--- src/rtl/alu_operand_sequencer.sv ---
// -----------------------------------------------------------------------------
// alu_operand_sequencer
//
// Purpose:
//   Collects two 2-bit operands and a 3-bit opcode from slide switches, one
//   value per press of the ENTER button, and presents them as registered
//   operands to a downstream ALU. The CLEAR button abandons the sequence and
//   zeroes the operands. Both buttons are synchronised, debounced and turned
//   into single-cycle rising-edge events before they reach the sequencer FSM.
//
// Ports:
//   clock      in   1  rising-edge system clock
//   reset      in   1  synchronous active-high reset
//   sw         in   3  slide switches; sw[1:0] operand, sw[2:0] opcode
//   btn_enter  in   1  raw asynchronous ENTER button, high when pressed
//   btn_clear  in   1  raw asynchronous CLEAR button, high when pressed
//   A          out  2  registered operand A
//   B          out  2  registered operand B
//   Control    out  3  registered opcode
//   op_valid   out  1  one-cycle pulse on the first cycle in SHOW
//   stage      out  2  current state (00 GET_A, 01 GET_B, 10 GET_OP, 11 SHOW)
//   op_count   out  8  modulo-256 count of committed operations
// -----------------------------------------------------------------------------
module alu_operand_sequencer #(
  parameter int unsigned DEBOUNCE_CYCLES = 500000
) (
  input  logic       clock,
  input  logic       reset,
  input  logic [2:0] sw,
  input  logic       btn_enter,
  input  logic       btn_clear,
  output logic [1:0] A,
  output logic [1:0] B,
  output logic [2:0] Control,
  output logic       op_valid,
  output logic [1:0] stage,
  output logic [7:0] op_count
);

  localparam int unsigned CNT_W = $clog2(DEBOUNCE_CYCLES + 1);
  // The level flips on the cycle the counter would reach DEBOUNCE_CYCLES.
  localparam logic [CNT_W-1:0] CNT_LAST = CNT_W'(DEBOUNCE_CYCLES - 1);

  localparam int BTN_ENTER = 0;
  localparam int BTN_CLEAR = 1;

  typedef enum logic [1:0] {
    GET_A  = 2'b00,
    GET_B  = 2'b01,
    GET_OP = 2'b10,
    SHOW   = 2'b11
  } state_t;

  // ---------------------------------------------------------------------------
  // Button conditioning: 2-FF synchroniser, debounce counter, edge event
  // ---------------------------------------------------------------------------
  logic [1:0]       btn_raw;
  logic [1:0]       sync1_q;
  logic [1:0]       sync2_q;
  logic [1:0]       deb_q;
  logic [1:0]       deb_d;
  logic [1:0]       deb_prev_q;
  logic [1:0]       ev_q;
  logic [CNT_W-1:0] cnt_q [2];
  logic [CNT_W-1:0] cnt_d [2];

  assign btn_raw = {btn_clear, btn_enter};

  always_comb begin
    for (int b = 0; b < 2; b++) begin
      deb_d[b] = deb_q[b];
      cnt_d[b] = cnt_q[b];
      if (sync2_q[b] == deb_q[b]) begin
        // Any agreement restarts the stability window.
        cnt_d[b] = '0;
      end else if (cnt_q[b] == CNT_LAST) begin
        deb_d[b] = sync2_q[b];
        cnt_d[b] = '0;
      end else begin
        cnt_d[b] = cnt_q[b] + CNT_W'(1);
      end
    end
  end

  always_ff @(posedge clock) begin
    if (reset) begin
      sync1_q    <= '0;
      sync2_q    <= '0;
      deb_q      <= '0;
      deb_prev_q <= '0;
      ev_q       <= '0;
      for (int b = 0; b < 2; b++) begin
        cnt_q[b] <= '0;
      end
    end else begin
      sync1_q    <= btn_raw;
      sync2_q    <= sync1_q;
      deb_q      <= deb_d;
      deb_prev_q <= deb_q;
      // Registered rising-edge detect: only presses produce events, and a
      // held level yields exactly one.
      ev_q       <= deb_q & ~deb_prev_q;
      for (int b = 0; b < 2; b++) begin
        cnt_q[b] <= cnt_d[b];
      end
    end
  end

  logic enter_ev;
  logic clear_ev;

  assign enter_ev = ev_q[BTN_ENTER];
  assign clear_ev = ev_q[BTN_CLEAR];

  // ---------------------------------------------------------------------------
  // Sequencer FSM: state register
  // ---------------------------------------------------------------------------
  state_t state_q;
  state_t state_d;

  always_ff @(posedge clock) begin
    if (reset) begin
      state_q <= GET_A;
    end else begin
      state_q <= state_d;
    end
  end

  // ---------------------------------------------------------------------------
  // Sequencer FSM: next-state logic (clear outranks enter)
  // ---------------------------------------------------------------------------
  always_comb begin
    state_d = state_q;
    if (clear_ev) begin
      state_d = GET_A;
    end else if (enter_ev) begin
      case (state_q)
        GET_A:   state_d = GET_B;
        GET_B:   state_d = GET_OP;
        GET_OP:  state_d = SHOW;
        SHOW:    state_d = GET_A;
        default: state_d = GET_A;
      endcase
    end
  end

  // ---------------------------------------------------------------------------
  // Sequencer FSM: output logic (next values of the registered outputs)
  // ---------------------------------------------------------------------------
  logic [1:0] a_q, a_d;
  logic [1:0] b_q, b_d;
  logic [2:0] ctrl_q, ctrl_d;
  logic       op_valid_q, op_valid_d;
  logic [7:0] op_count_q, op_count_d;

  always_comb begin
    a_d        = a_q;
    b_d        = b_q;
    ctrl_d     = ctrl_q;
    op_count_d = op_count_q;
    // op_valid is high only in the cycle right after the GET_OP commit.
    op_valid_d = 1'b0;
    if (clear_ev) begin
      a_d    = '0;
      b_d    = '0;
      ctrl_d = '0;
    end else if (enter_ev) begin
      // Switches are only looked at here, in the capture cycle.
      case (state_q)
        GET_A:  a_d = sw[1:0];
        GET_B:  b_d = sw[1:0];
        GET_OP: begin
          ctrl_d     = sw;
          op_valid_d = 1'b1;
          op_count_d = op_count_q + 8'd1;  // wraps 255 -> 0
        end
        default: ;
      endcase
    end
  end

  always_ff @(posedge clock) begin
    if (reset) begin
      a_q        <= '0;
      b_q        <= '0;
      ctrl_q     <= '0;
      op_valid_q <= 1'b0;
      op_count_q <= '0;
    end else begin
      a_q        <= a_d;
      b_q        <= b_d;
      ctrl_q     <= ctrl_d;
      op_valid_q <= op_valid_d;
      op_count_q <= op_count_d;
    end
  end

  assign A        = a_q;
  assign B        = b_q;
  assign Control  = ctrl_q;
  assign op_valid = op_valid_q;
  assign op_count = op_count_q;
  assign stage    = state_q;

endmodule

--- config.mk ---
export PLATFORM = ihp-sg13g2
export DESIGN_NAME = alu_operand_sequencer
export DESIGN_NICKNAME = d
export VERILOG_FILES = /design/src/rtl/alu_operand_sequencer.sv
export SDC_FILE = /design/constraint.sdc
export NUM_CORES = 1
export LEC_CHECK = 0
export ABC_AREA = 1
export BUFFER_PORTS_ARGS = -buffer_cell sg13g2_buf_2
export CAP_MARGIN = 5
export CORE_MARGIN = 17
export CORE_UTILIZATION = 30
export CTS_BUF_LIST = sg13g2_buf_2 sg13g2_buf_4 sg13g2_buf_8
export CTS_CLUSTER_DIAMETER = 50
export CTS_CLUSTER_SIZE = 7
export DETAILED_ROUTE_END_ITERATION = 6
export PLACE_DENSITY = 0.49
export SLEW_MARGIN = 5
export SYNTH_ARGS = -nofsm -noshare
export SYNTH_HDL_FRONTEND = slang
export SYNTH_SLANG_ARGS = --single-unit
--- constraint.sdc ---
create_clock -name clock -period 1.6 [get_ports clock]
set_input_delay 0.24 -clock clock [delete_from_list [all_inputs] [get_ports clock]]
set_output_delay 0.24 -clock clock [all_outputs]
set_load 0.01 [all_outputs]
# Word-level counts from Yosys, hierarchy flattened
# Memories as Yosys holds them, arrays and structs flattened.
# Cells that the tools add are included.
[word_totals]
register_bits = 28
mem_bits_rw = 38
mem_count = 1
[mem_list]
columns = ["name", "depth", "word_bits", "read_ports", "rd_ports_with_merged_regs", "wr", "line_no", "rtl"]
rows = [
  ["cnt_q", 2, 19, 2, 0, 2, "64", "logic [CNT_W-1:0] cnt_q [2];"],
]
[op_classes]
add_sub_neg = 3
eq_ne = 7
mux = 11
bitwise = 8
n_reduce_logical = 9
[ops]
columns = ["op", "count"]
rows = [
  ["2-to-1 mux 19 bit", 6],
  ["adder 19 x 1 -> 19 bit, second input constant", 2],
  ["equality test 19 bit, second input constant", 2],
  ["AND reduction 2 bit", 5],
  ["adder 8 x 1 -> 8 bit, second input constant", 1],
  ["case mux 2 bit (4 select lines)", 1],
  ["equality test 2 bit, second input constant", 2],
  ["2-to-1 mux 1 bit", 4],
  ["inverter 1 bit", 4],
  ["AND reduction 3 bit", 1],
  ["OR reduction 3 bit", 1],
  ["AND 2 bit", 1],
  ["equality test 1 bit", 2],
  ["equality test 2 x 1 -> 1 bit, second input constant", 1],
  ["zero test 2 bit", 1],
  ["inverter 2 bit", 1],
  ["bitwise OR 1 bit", 2],
  ["OR reduction 2 bit", 1],
]

# Logic depth before layout (Yosys ltp)
# Gate-level depths: netlist (run 1).
[depth]
ltp_word = 4
mapped_depth = 19
ltp_nobuf = 19

# Worst setup path before layout (run 1)
# Ideal clock, no wire load.
[synth_path]
path_type = "reg2reg"
startpoint = "memory cnt_q[0][19] (netlist name)"
endpoint = "memory cnt_q[0][37] (netlist name)"
arrival_ns = 1.406
required_ns = 1.481
slack_ns = 0.075
path_stages_with_launch = 12
path_buffers = 0
synth_period_minus_slack_ns = 1.525
cell_sequence = "dfrbpq_1 nand2_2 nor3_2 nand4_1 nor3_2 nand3_1 nor3_2 nand3_1 nor3_2 nand2_2 nand2_2 nor2b_2"
[synth_rtl]
columns = ["item", "line_no"]
rows = [
  ["from (decl)", "64"],
]

==> qor.txt, run 1 <==
max-cap violations -> 0
first-pass GRT wire length -> 12,400 um
max layer used -> Metal4
vias in the first global route -> 2,334
max-slew violation count -> 0
max FFs per register -> 38
Seq/Total Area, Yosys -> 0.614
Synth warnings -> 1
Worst Tran Pin Value -> 0.331 ns
ANT nets after route -> 0
drc violations -> 0
clock buffers created by TritonCTS -> 17
Final Setup Violations -> 0
max-fanout violation count -> 1
leakage -> 655 nW
RSZ-0062 raised after global routing -> true
clk root buf -> buf_4
Tot Pwr -> 3.55 mW
worst-skew pair later-pin latency -> 0.33 ns
CP Max Fanout -> 6
drt wl/cell -> 15.7 um
CTS clock-pin slew for the worst setup and hold paths -> 0.03 ns
CTS tree -> done
#FFs+latches synth -> 66
startpoint type of the worst setup path -> register
Syn-to-layout area delta -> 28.4%
Nets -> 467
GRT Util Overall -> 0.0389
Achievable Freq -> 638 MHz
wire length on Metal2 -> 3940 um
PD cells -> 525 nW/um2
routability congestion estimate -> 0.474
clk sinks -> 66
Max rail drop VDD -> 4870 uV
Clock Path Buffers -> 2
Antenna diodes -> 0
via count -> 2,251
H-tree levels -> 4
final period utilization -> 0.979
WP data arrival -> 1.77 ns
worst min-delay path class -> primary input to register
routed wl Metal3 -> 3430 um
Metal4 WL post-DR -> 59 um
placed wire-length estimate -> 5380 um
Tap Cells -> 0
Synth cell types -> 22
drt pass-1 iters -> 4
failing checks -> max-fanout violations
Die Y -> 166 um
DIE WIDTH -> 166 um
Setup Skew -> 0.00528 ns
initial drt markers -> 58
die area -> 27,700 um2
Slew headroom -> 0.868
share of the synthesized area in the top cell type -> 0.614
Ports -> 25
port bufs -> 24
Final min period -> 1.57 ns
final hold vios -> 0
Crit. End Element -> register
Critical Path RT -> 1.81 ns
syn_area_per_cell -> 16.7 um2
vias per std cell -> 4.77
Biggest register -> cnt_q
grt total ovfl -> 0
post-synth design cell area -> 5260 um2
setup TNS -> 0 ns
starting density of the core -> 0.310
outcome -> finished, violations left
largest net degree at the start of global routing -> 17
Yosys top cell by area -> dfrbpq_1
leading cell types by total area after synthesis -> dfrbpq_1, nor2_1, nor3_1
share of layout cells above drive strength 1 -> 0.169
final WL -> 7430 um
critical path class -> register to register
Core Footprint -> 17,000 um2
initial antenna violation count -> 0
Gate Count Post-Synth -> 316
Rows -> 34
## metrics by stage
step | utilization | std cells | hold slack, ns | area (um2) | setup WS (ns)
CTS | 0.384 | 448 | 0.0498 | 6510 | 0.00479
detailed placement | 0.356 | 417 | 0.229 | 6040 | 0.0135
floorplan | - | 381 | 0.222 | 5740 | 0.0753
finish | 0.398 | 472 | 0.0627 | 6760 | 0.0332
global placement | 0.356 | 417 | 0.226 | 6040 | 0.0786
global route | 0.398 | 472 | 0.0391 | 6760 | -0.122
## path summary, 6_finish.rpt
check | startpoint | endpoint | slack, ns | cells after the start
worst max-delay path | cnt_q[0][1] | cnt_q[0][16] | 0.03 | 13
worst min-delay path | btn_clear | sync1_q[1] | 0.06 | 2
worst max register to register | cnt_q[0][1] | cnt_q[0][16] | 0.03 | 13
worst min register to register | deb_prev_q[1] | ev_q[1] | 0.23 | 1
## metal layers
metal,track usage,vias up
Metal4,0,0
Metal5,0,-
Metal2,0.0923,931
Metal1,-,1304
Metal3,0.0662,16
## Yosys cell counts
cell      count
a21oi_1      12
and2_1        2
and3_1        1
buf_1         5
dfrbpq_1     66
inv_1        54
nand2_1      17
nand2_2       5
nand3_1       6
nand3b_1      1
nand4_1       5
nor2_1       59
nor2_2        1
nor2b_1       7
nor2b_2       3
nor3_1       45
nor3_2        6
nor4_1        5
o21ai_1      12
tiehi         1
xnor2_1       2
xor2_1        1
## power breakdown
group	internal (mW)	switching, mW	total (mW)
logic	0.0104	0.0339	0.0443
registers	2.24	0.00160	2.24
clock network	0.778	0.484	1.26
## cell usage in the layout (no fill, tap or decap)
cell type | synthesis | layout
nand2_1 | 17 | 12
nand2_2 | 5 | 10
dfrbpq_1 | 66 | 62
nor4_1 | 5 | 5
nor2b_1 | 7 | 6
buf_2 | 0 | 26
xnor2_1 | 2 | 2
buf_1 | 5 | 39
nand3b_1 | 1 | 1
buf_4 | 0 | 1
inv_2 | 0 | 6
inv_1 | 54 | 62
nor3_2 | 6 | 9
nand4_1 | 5 | 5
tiehi | 1 | 66
buf_8 | 0 | 16
nor3_1 | 45 | 42
and2_1 | 2 | 2
dfrbpq_2 | 0 | 4
nor2_1 | 59 | 56
o21ai_1 | 12 | 12
a21oi_1 | 12 | 12
and3_1 | 1 | 1
nor2_2 | 1 | 4
nand3_1 | 6 | 6
nor2b_2 | 3 | 4
xor2_1 | 1 | 1
## critical path: stages, from the launching register on
cell	delay, ns
dfrbpq_2	0.19
nand2_2	0.06
nor2b_2	0.07
nand2_2	0.06
nor2_2	0.09
nand2_2	0.07
nor2b_2	0.07
nand2_2	0.07
nor3_2	0.12
nand4_1	0.15
nor3_2	0.22
and2_1	0.15
xnor2_1	0.09
nor2_1	0.04
## cell families (layout without fill, tap and decap cells)
| logic type | count (synthesis) | after routing | share of synthesized area |
|---|---|---|---|
| buffers and inverters | 59 | 150 | 0.0627 |
| AO/OA/AOI/OAI | 24 | 24 | 0.0414 |
| XOR/XNOR | 3 | 3 | 0.00827 |
| AND/OR/NAND/NOR | 163 | 163 | 0.272 |
| flip-flops | 66 | 66 | 0.614 |
| other | 1 | 66 | 0.00138 |
## cell type report
class	instances	area, um2
timing repair buffer	65	519
fill	1100	10200
sequential	66	3240
inverter	54	305
tie	66	479
clock inverter	14	76.2
clock buffer	17	392
multi-input combinational	190	1750
## timing repair
action | in CTS | in global routing
hold buffers | 0 | 0
setup buffers | 0 | 24
resized for setup | 0 | 23
endpoints found under the setup margin | 0 | 12
Power figures use the tool's default switching activity.
==> run 2, diff against run 1 <==
--- a/config.mk
+++ b/config.mk
@@ -7,7 +7,7 @@
 export LEC_CHECK = 0
 export ABC_AREA = 1
 export BUFFER_PORTS_ARGS = -buffer_cell sg13g2_buf_2
-export CAP_MARGIN = 5
+export CORE_ASPECT_RATIO = 1.75
 export CORE_MARGIN = 17
 export CORE_UTILIZATION = 30
 export CTS_BUF_LIST = sg13g2_buf_2 sg13g2_buf_4 sg13g2_buf_8
==> qor.txt, run 2 (synthesis results as in run 1) <==
drc violations -> 0 (unchanged)
final hold vios -> 0 (unchanged)
max-fanout violation count -> 1 (unchanged)
grt total ovfl -> 0 (unchanged)
worst min-delay path class -> primary input to register
Tot Pwr -> 3.57 mW (+0.57%)
Tap Cells -> 0 (unchanged)
routability congestion estimate -> 0.462 (-2.6%)
Max rail drop VDD -> 3190 uV (-34%)
CTS clock-pin slew for the worst setup and hold paths -> 0.03 ns (about the same)
Achievable Freq -> 670 MHz (+5.0%)
Final min period -> 1.49 ns (-0.0748 ns)
Psw -> 0.517 mW (-0.33%)
critical path class -> register to register
vias in the first global route -> 2,132 (-8.7%)
first-pass GRT wire length -> 12,500 um (+0.29%)
Clock Path Buffers -> 2 (unchanged)
leading cell type in the layout, fill and taps excluded -> inv_1
max FFs per register -> 38 (unchanged)
via count -> 2,206 (-2.0%)
clk sinks -> 66 (unchanged)
GRT Util Overall -> 0.0404 (+0.00152)
port bufs -> 24 (unchanged)
Nets -> 470 (+0.64%)
leakage -> 655 nW (about the same)
Die Y -> 209 um (+26%)
worst-skew pair later-pin latency -> 0.23 ns (-0.10 ns)
worst hold slack -> 0.164 ns (+0.101 ns)
Final Core Density -> 0.397 (-0.00107)
final WL -> 7800 um (+5.0%)
RSZ-0062 raised after global routing -> true
ANT nets after route -> 0 (unchanged)
Ports -> 25 (unchanged)
Rows -> 45 (+32%)
Comb power frac -> 0.012 (about the same)
clk root buf -> buf_8
die area -> 28,100 um2 (+1.3%)
Antenna diodes -> 0 (unchanged)
WP data arrival -> 1.58 ns (-0.19 ns)
Setup Skew -> 0.00417 ns (-0.00112 ns)
initial antenna violation count -> 0 (unchanged)
Biggest register -> cnt_q
CP Max Fanout -> 2 (-4)
Slew headroom -> 0.870 (+0.00214)
Crit. End Element -> register
Flop pwr share -> 0.629 (-0.002)
drt wl/cell -> 16.4 um (+4.3%)
CTS Hold Bufs -> 0 (unchanged)
DIE WIDTH -> 134 um (-19%)
internal power -> 3.05 mW (+0.72%)
clock network power share -> 0.359 (+0.003)
vias per std cell -> 4.64 (-2.6%)
drt pass-1 iters -> 5 (+1)
max-cap violations -> 0 (unchanged)
Critical Path RT -> 1.69 ns (-0.12 ns)
PD cells -> 529 nW/um2 (+0.73%)
CTS tree -> done
placed wire-length estimate -> 5600 um (+4.1%)
H-tree levels -> 4 (unchanged)
clock buffers created by TritonCTS -> 17 (unchanged)
final period utilization -> 0.933 (-0.0467)
failing checks -> max-fanout violations
outcome -> finished, violations left
startpoint type of the worst setup path -> register
starting density of the core -> 0.310 (-0.000331)
switching share of total power -> 0.145 (-0.00131)
Syn-to-layout area delta -> 28.2%
max-slew violation count -> 0 (unchanged)
Final Setup Violations -> 0 (unchanged)
share of layout cells above drive strength 1 -> 0.145 (-0.0242)
largest net degree at the start of global routing -> 17 (unchanged)
initial drt markers -> 97 (+67%)
Worst Tran Pin Value -> 0.326 ns (-0.00536 ns)
fill cell count -> 1,117 (+1.5%)
Core Footprint -> 17,000 um2 (+0.11%)
highest-count cells in the layout ignoring fill and taps -> inv_1, tiehi, dfrbpq_1
run 2: cell count changes in the layout (fill, tap and decap cells not counted), moves of 2 or more:
cell | previous run | this run
inv_1 | 62 | 67
buf_1 | 39 | 44
nor3_2 | 9 | 6
nand2_1 | 12 | 14
inv_2 | 6 | 1
buf_2 | 26 | 24
dfrbpq_1 | 62 | 60
dfrbpq_2 | 4 | 6
nor3_1 | 42 | 45
nand2_2 | 10 | 8
run 2: per-layer routing:
| metal | share of wire | wire length, um | track usage | vias up |
|---|---|---|---|---|
| Metal1 | - | - | - | 1311 |
| Metal2 | 0.66 | 5140 | 0.113 | 878 |
| Metal3 | 0.34 | 2610 | 0.0539 | 17 |
| Metal4 | 0.0059 | 46 | 0 | 0 |
| Metal5 | 0 | 0 | 0 | - |
run 2: power by group through the flow:
stage	Sequential, mW	Combinational (mW)	Clock [mW]
final	2.24	0.0432	1.28
after global routing	2.24	0.0509	1.39
after CTS	2.24	0.0415	1.32
after detailed placement	2.26	0.0414	0
after global placement	2.26	0.0415	0
after floorplan	2.26	0.0306	0
run 2: final timing paths:
path,end,slack [ns],cells after the start,from
max,cnt_q[0][5],0.11,18,cnt_q[0][1]
min,sync1_q[1],0.16,2,btn_clear
max reg2reg,cnt_q[0][5],0.11,18,cnt_q[0][1]
min reg2reg,ev_q[1],0.24,1,deb_prev_q[1]
run 2: through the flow:
step | cells | instance area [um2] | setup WS, ns | setup TNS (ns)
CTS | 448 | 6520 | 0.0281 | 0
detailed placement | 417 | 6040 | 0.0370 | 0
finish | 475 | 6750 | 0.108 | 0
global route | 475 | 6750 | -0.0817 | -0.182
floorplan | 381 | 5740 | 0.0753 | 0
global placement | 417 | 6040 | 0.0865 | 0
run 2: critical path, stage by stage (launching register included):
cell and delay, ns:
dfrbpq_2 0.19, nand2_2 0.06, nor2b_2 0.06, nand2_2 0.07, nor2_2 0.08, buf_1 0.07, buf_1 0.06, buf_1 0.06
buf_1 0.06, buf_1 0.06, buf_1 0.07, buf_1 0.07, buf_1 0.07, buf_1 0.07, buf_1 0.06, buf_1 0.06
buf_1 0.07, nor2_1 0.03, nor3_1 0.09
run 2: timing repair:
item,CTS,global route
endpoints found under the setup margin,0,10
resized for setup,0,13
setup buffers,0,27
run 2: final cells by class:
cell class,instances,area (um2),share of cell area
Inverter,54,296,0.0438
Sequential cell,66,3240,0.481
Clock inverter,14,76.2,0.0113
Clock buffer,17,401,0.0594
Timing Repair Buffer,68,537,0.0796
Tie cell,66,479,0.0710
Multi-Input combinational cell,190,1710,0.254
==> run 3, diff against run 2 <==
--- a/config.mk
+++ b/config.mk
@@ -14,6 +14,7 @@
 export CTS_CLUSTER_DIAMETER = 50
 export CTS_CLUSTER_SIZE = 7
 export DETAILED_ROUTE_END_ITERATION = 6
+export MAX_ROUTING_LAYER = Metal4
 export PLACE_DENSITY = 0.49
 export SLEW_MARGIN = 5
 export SYNTH_ARGS = -nofsm -noshare
==> qor.txt, run 3 (synthesis results as in run 1) <==
outcome -> finished, violations left
failing checks -> max-fanout violations
DP Worst Slack -> 0.0370 ns (unchanged)
largest net degree at the start of global routing -> 17 (unchanged)
Tot Pwr -> 3.57 mW (about the same)
grt total ovfl -> 0 (unchanged)
Slew headroom -> 0.870 (about the same)
reg2reg path depth -> 18 (unchanged)
initial drt markers -> 75 (-23%)
fill cell count -> 1,118 (+0.090%)
drc violations -> 0 (unchanged)
Nets -> 470 (unchanged)
CTS tree -> done
clk root buf -> buf_8
Worst Tran Pin Value -> 0.326 ns (+0.000737 ns)
placed wire-length estimate -> 5600 um (unchanged)
max-fanout violation count -> 1 (unchanged)
Syn-to-layout area delta -> 28.2% (about the same)
CTS clock-pin slew for the worst setup and hold paths -> 0.03 ns (about the same)
Setup Skew -> 0.00385 ns (-0.000320 ns)
Metal4 WL post-DR -> 50 um (+8.7%)
CP Max Fanout -> 2 (unchanged)
clock buffers created by TritonCTS -> 17 (unchanged)
routed wl Metal3 -> 2630 um (+0.46%)
Achievable Freq -> 671 MHz (+0.15%)
non-filler instance count after layout -> 475 (unchanged)
Clock Path Buffers -> 2 (unchanged)
Antenna diodes -> 0 (unchanged)
leakage -> 655 nW (about the same)
area of the multi-input gates -> 1710 um2 (unchanged)
final WL -> 7810 um (+0.10%)
drt pass-1 iters -> 5 (unchanged)
startpoint type of the worst setup path -> register
wire length on Metal2 -> 5130 um (-0.16%)
H-tree levels -> 4 (unchanged)
drt wl/cell -> 16.4 um (+0.10%)
Rows -> 45 (unchanged)
port bufs -> 24 (unchanged)
Final Setup Violations -> 0 (unchanged)
initial antenna violation count -> 0 (unchanged)
worst min-delay path class -> primary input to register
die area -> 28,100 um2 (unchanged)
final hold vios -> 0 (unchanged)
Cells after DPL -> 417 (unchanged)
Ports -> 25 (unchanged)
GRT Util Overall -> 0.0555 (+0.0151)
via count -> 2,192 (-0.63%)
share of layout cells above drive strength 1 -> 0.143 (-0.00211)
setup TNS -> 0 ns (unchanged)
max-cap violations -> 0 (unchanged)
Crit. End Element -> register
ANT nets after route -> 0 (unchanged)
Biggest register -> cnt_q
routability congestion estimate -> 0.568 (+23%)
worst-skew pair later-pin latency -> 0.23 ns (about the same)
vias per std cell -> 4.61 (-0.63%)
first-pass GRT wire length -> 12,500 um (+0.12%)
vias in the first global route -> 2,152 (+0.94%)
PD cells -> 529 nW/um2 (about the same)
highest-count cells in the layout ignoring fill and taps -> inv_1, tiehi, dfrbpq_1
Final min period -> 1.49 ns (-0.00230 ns)
leading cell type in the layout, fill and taps excluded -> inv_1
WP data arrival -> 1.58 ns (about the same)
clk sinks -> 66 (unchanged)
starting density of the core -> 0.310 (unchanged)
Die Y -> 209 um (unchanged)
DIE WIDTH -> 134 um (unchanged)
Max rail drop VDD -> 3200 uV (+0.28%)
max FFs per register -> 38 (unchanged)
setup ws final -> 0.110 ns (+0.00230 ns)
Core Footprint -> 17,000 um2 (unchanged)
worst hold slack -> 0.163 ns (-0.000492 ns)
final period utilization -> 0.931 (-0.00144)
Critical Path RT -> 1.69 ns (about the same)
RSZ-0062 raised after global routing -> true
Tap Cells -> 0 (unchanged)
max-slew violation count -> 0 (unchanged)
critical path class -> register to register
Hold Path Stages -> 2 (unchanged)
Register Area -> 3240 um2 (about the same)
## run 3: layout make-up
cell class              count  area share
repair buffers             68      0.0796
clock buffers              17      0.0594
inverters                  54      0.0438
multi-input cells         190       0.254
tie cells                  66      0.0710
clock inverters            14      0.0113
flip-flops and latches     66       0.481
## run 3: critical path, stage by stage (launching register included)
cell and delay, ns:
dfrbpq_2 0.19, nand2_2 0.06, nor2b_2 0.06, nand2_2 0.07, nor2_2 0.08, buf_1 0.07, buf_1 0.06, buf_1 0.06
buf_1 0.06, buf_1 0.06, buf_1 0.07, buf_1 0.07, buf_1 0.07, buf_1 0.07, buf_1 0.06, buf_1 0.06
buf_1 0.07, nor2_1 0.03, nor3_1 0.09
## run 3: routing by layer
metal | global-route usage | up-vias | part of all wire
Metal1 | - | 1311 | -
Metal5 | - | - | 0
Metal2 | 0.112 | 871 | 0.66
Metal4 | 0 | 0 | 0.0064
Metal3 | 0.0550 | 10 | 0.34
## run 3: power by group
part	switching, mW	internal (mW)
registers	0.00177	2.24
clock network	0.482	0.798
logic	0.0332	0.00997
total	0.517	3.05
## run 3: through the flow
stage,utilization,area (um2)
floorplan,-,5740
global placement,0.356,6040
detailed placement,0.356,6040
CTS,0.384,6520
global route,0.397,6750
finish,0.397,6750
## run 3: final timing paths
kind | from | end | slack [ns]
max | cnt_q[0][1] | cnt_q[0][5] | 0.11
min | btn_clear | sync1_q[1] | 0.16
max reg2reg | cnt_q[0][1] | cnt_q[0][5] | 0.11
min reg2reg | deb_prev_q[1] | ev_q[1] | 0.24
## run 3: timing repair
item | in CTS | in global routing
gates resized for setup | 0 | 12
hold buffers | 0 | 0
endpoints found under the hold margin | 0 | 0
setup buffers | 0 | 27
setup endpoints to repair | 0 | 10
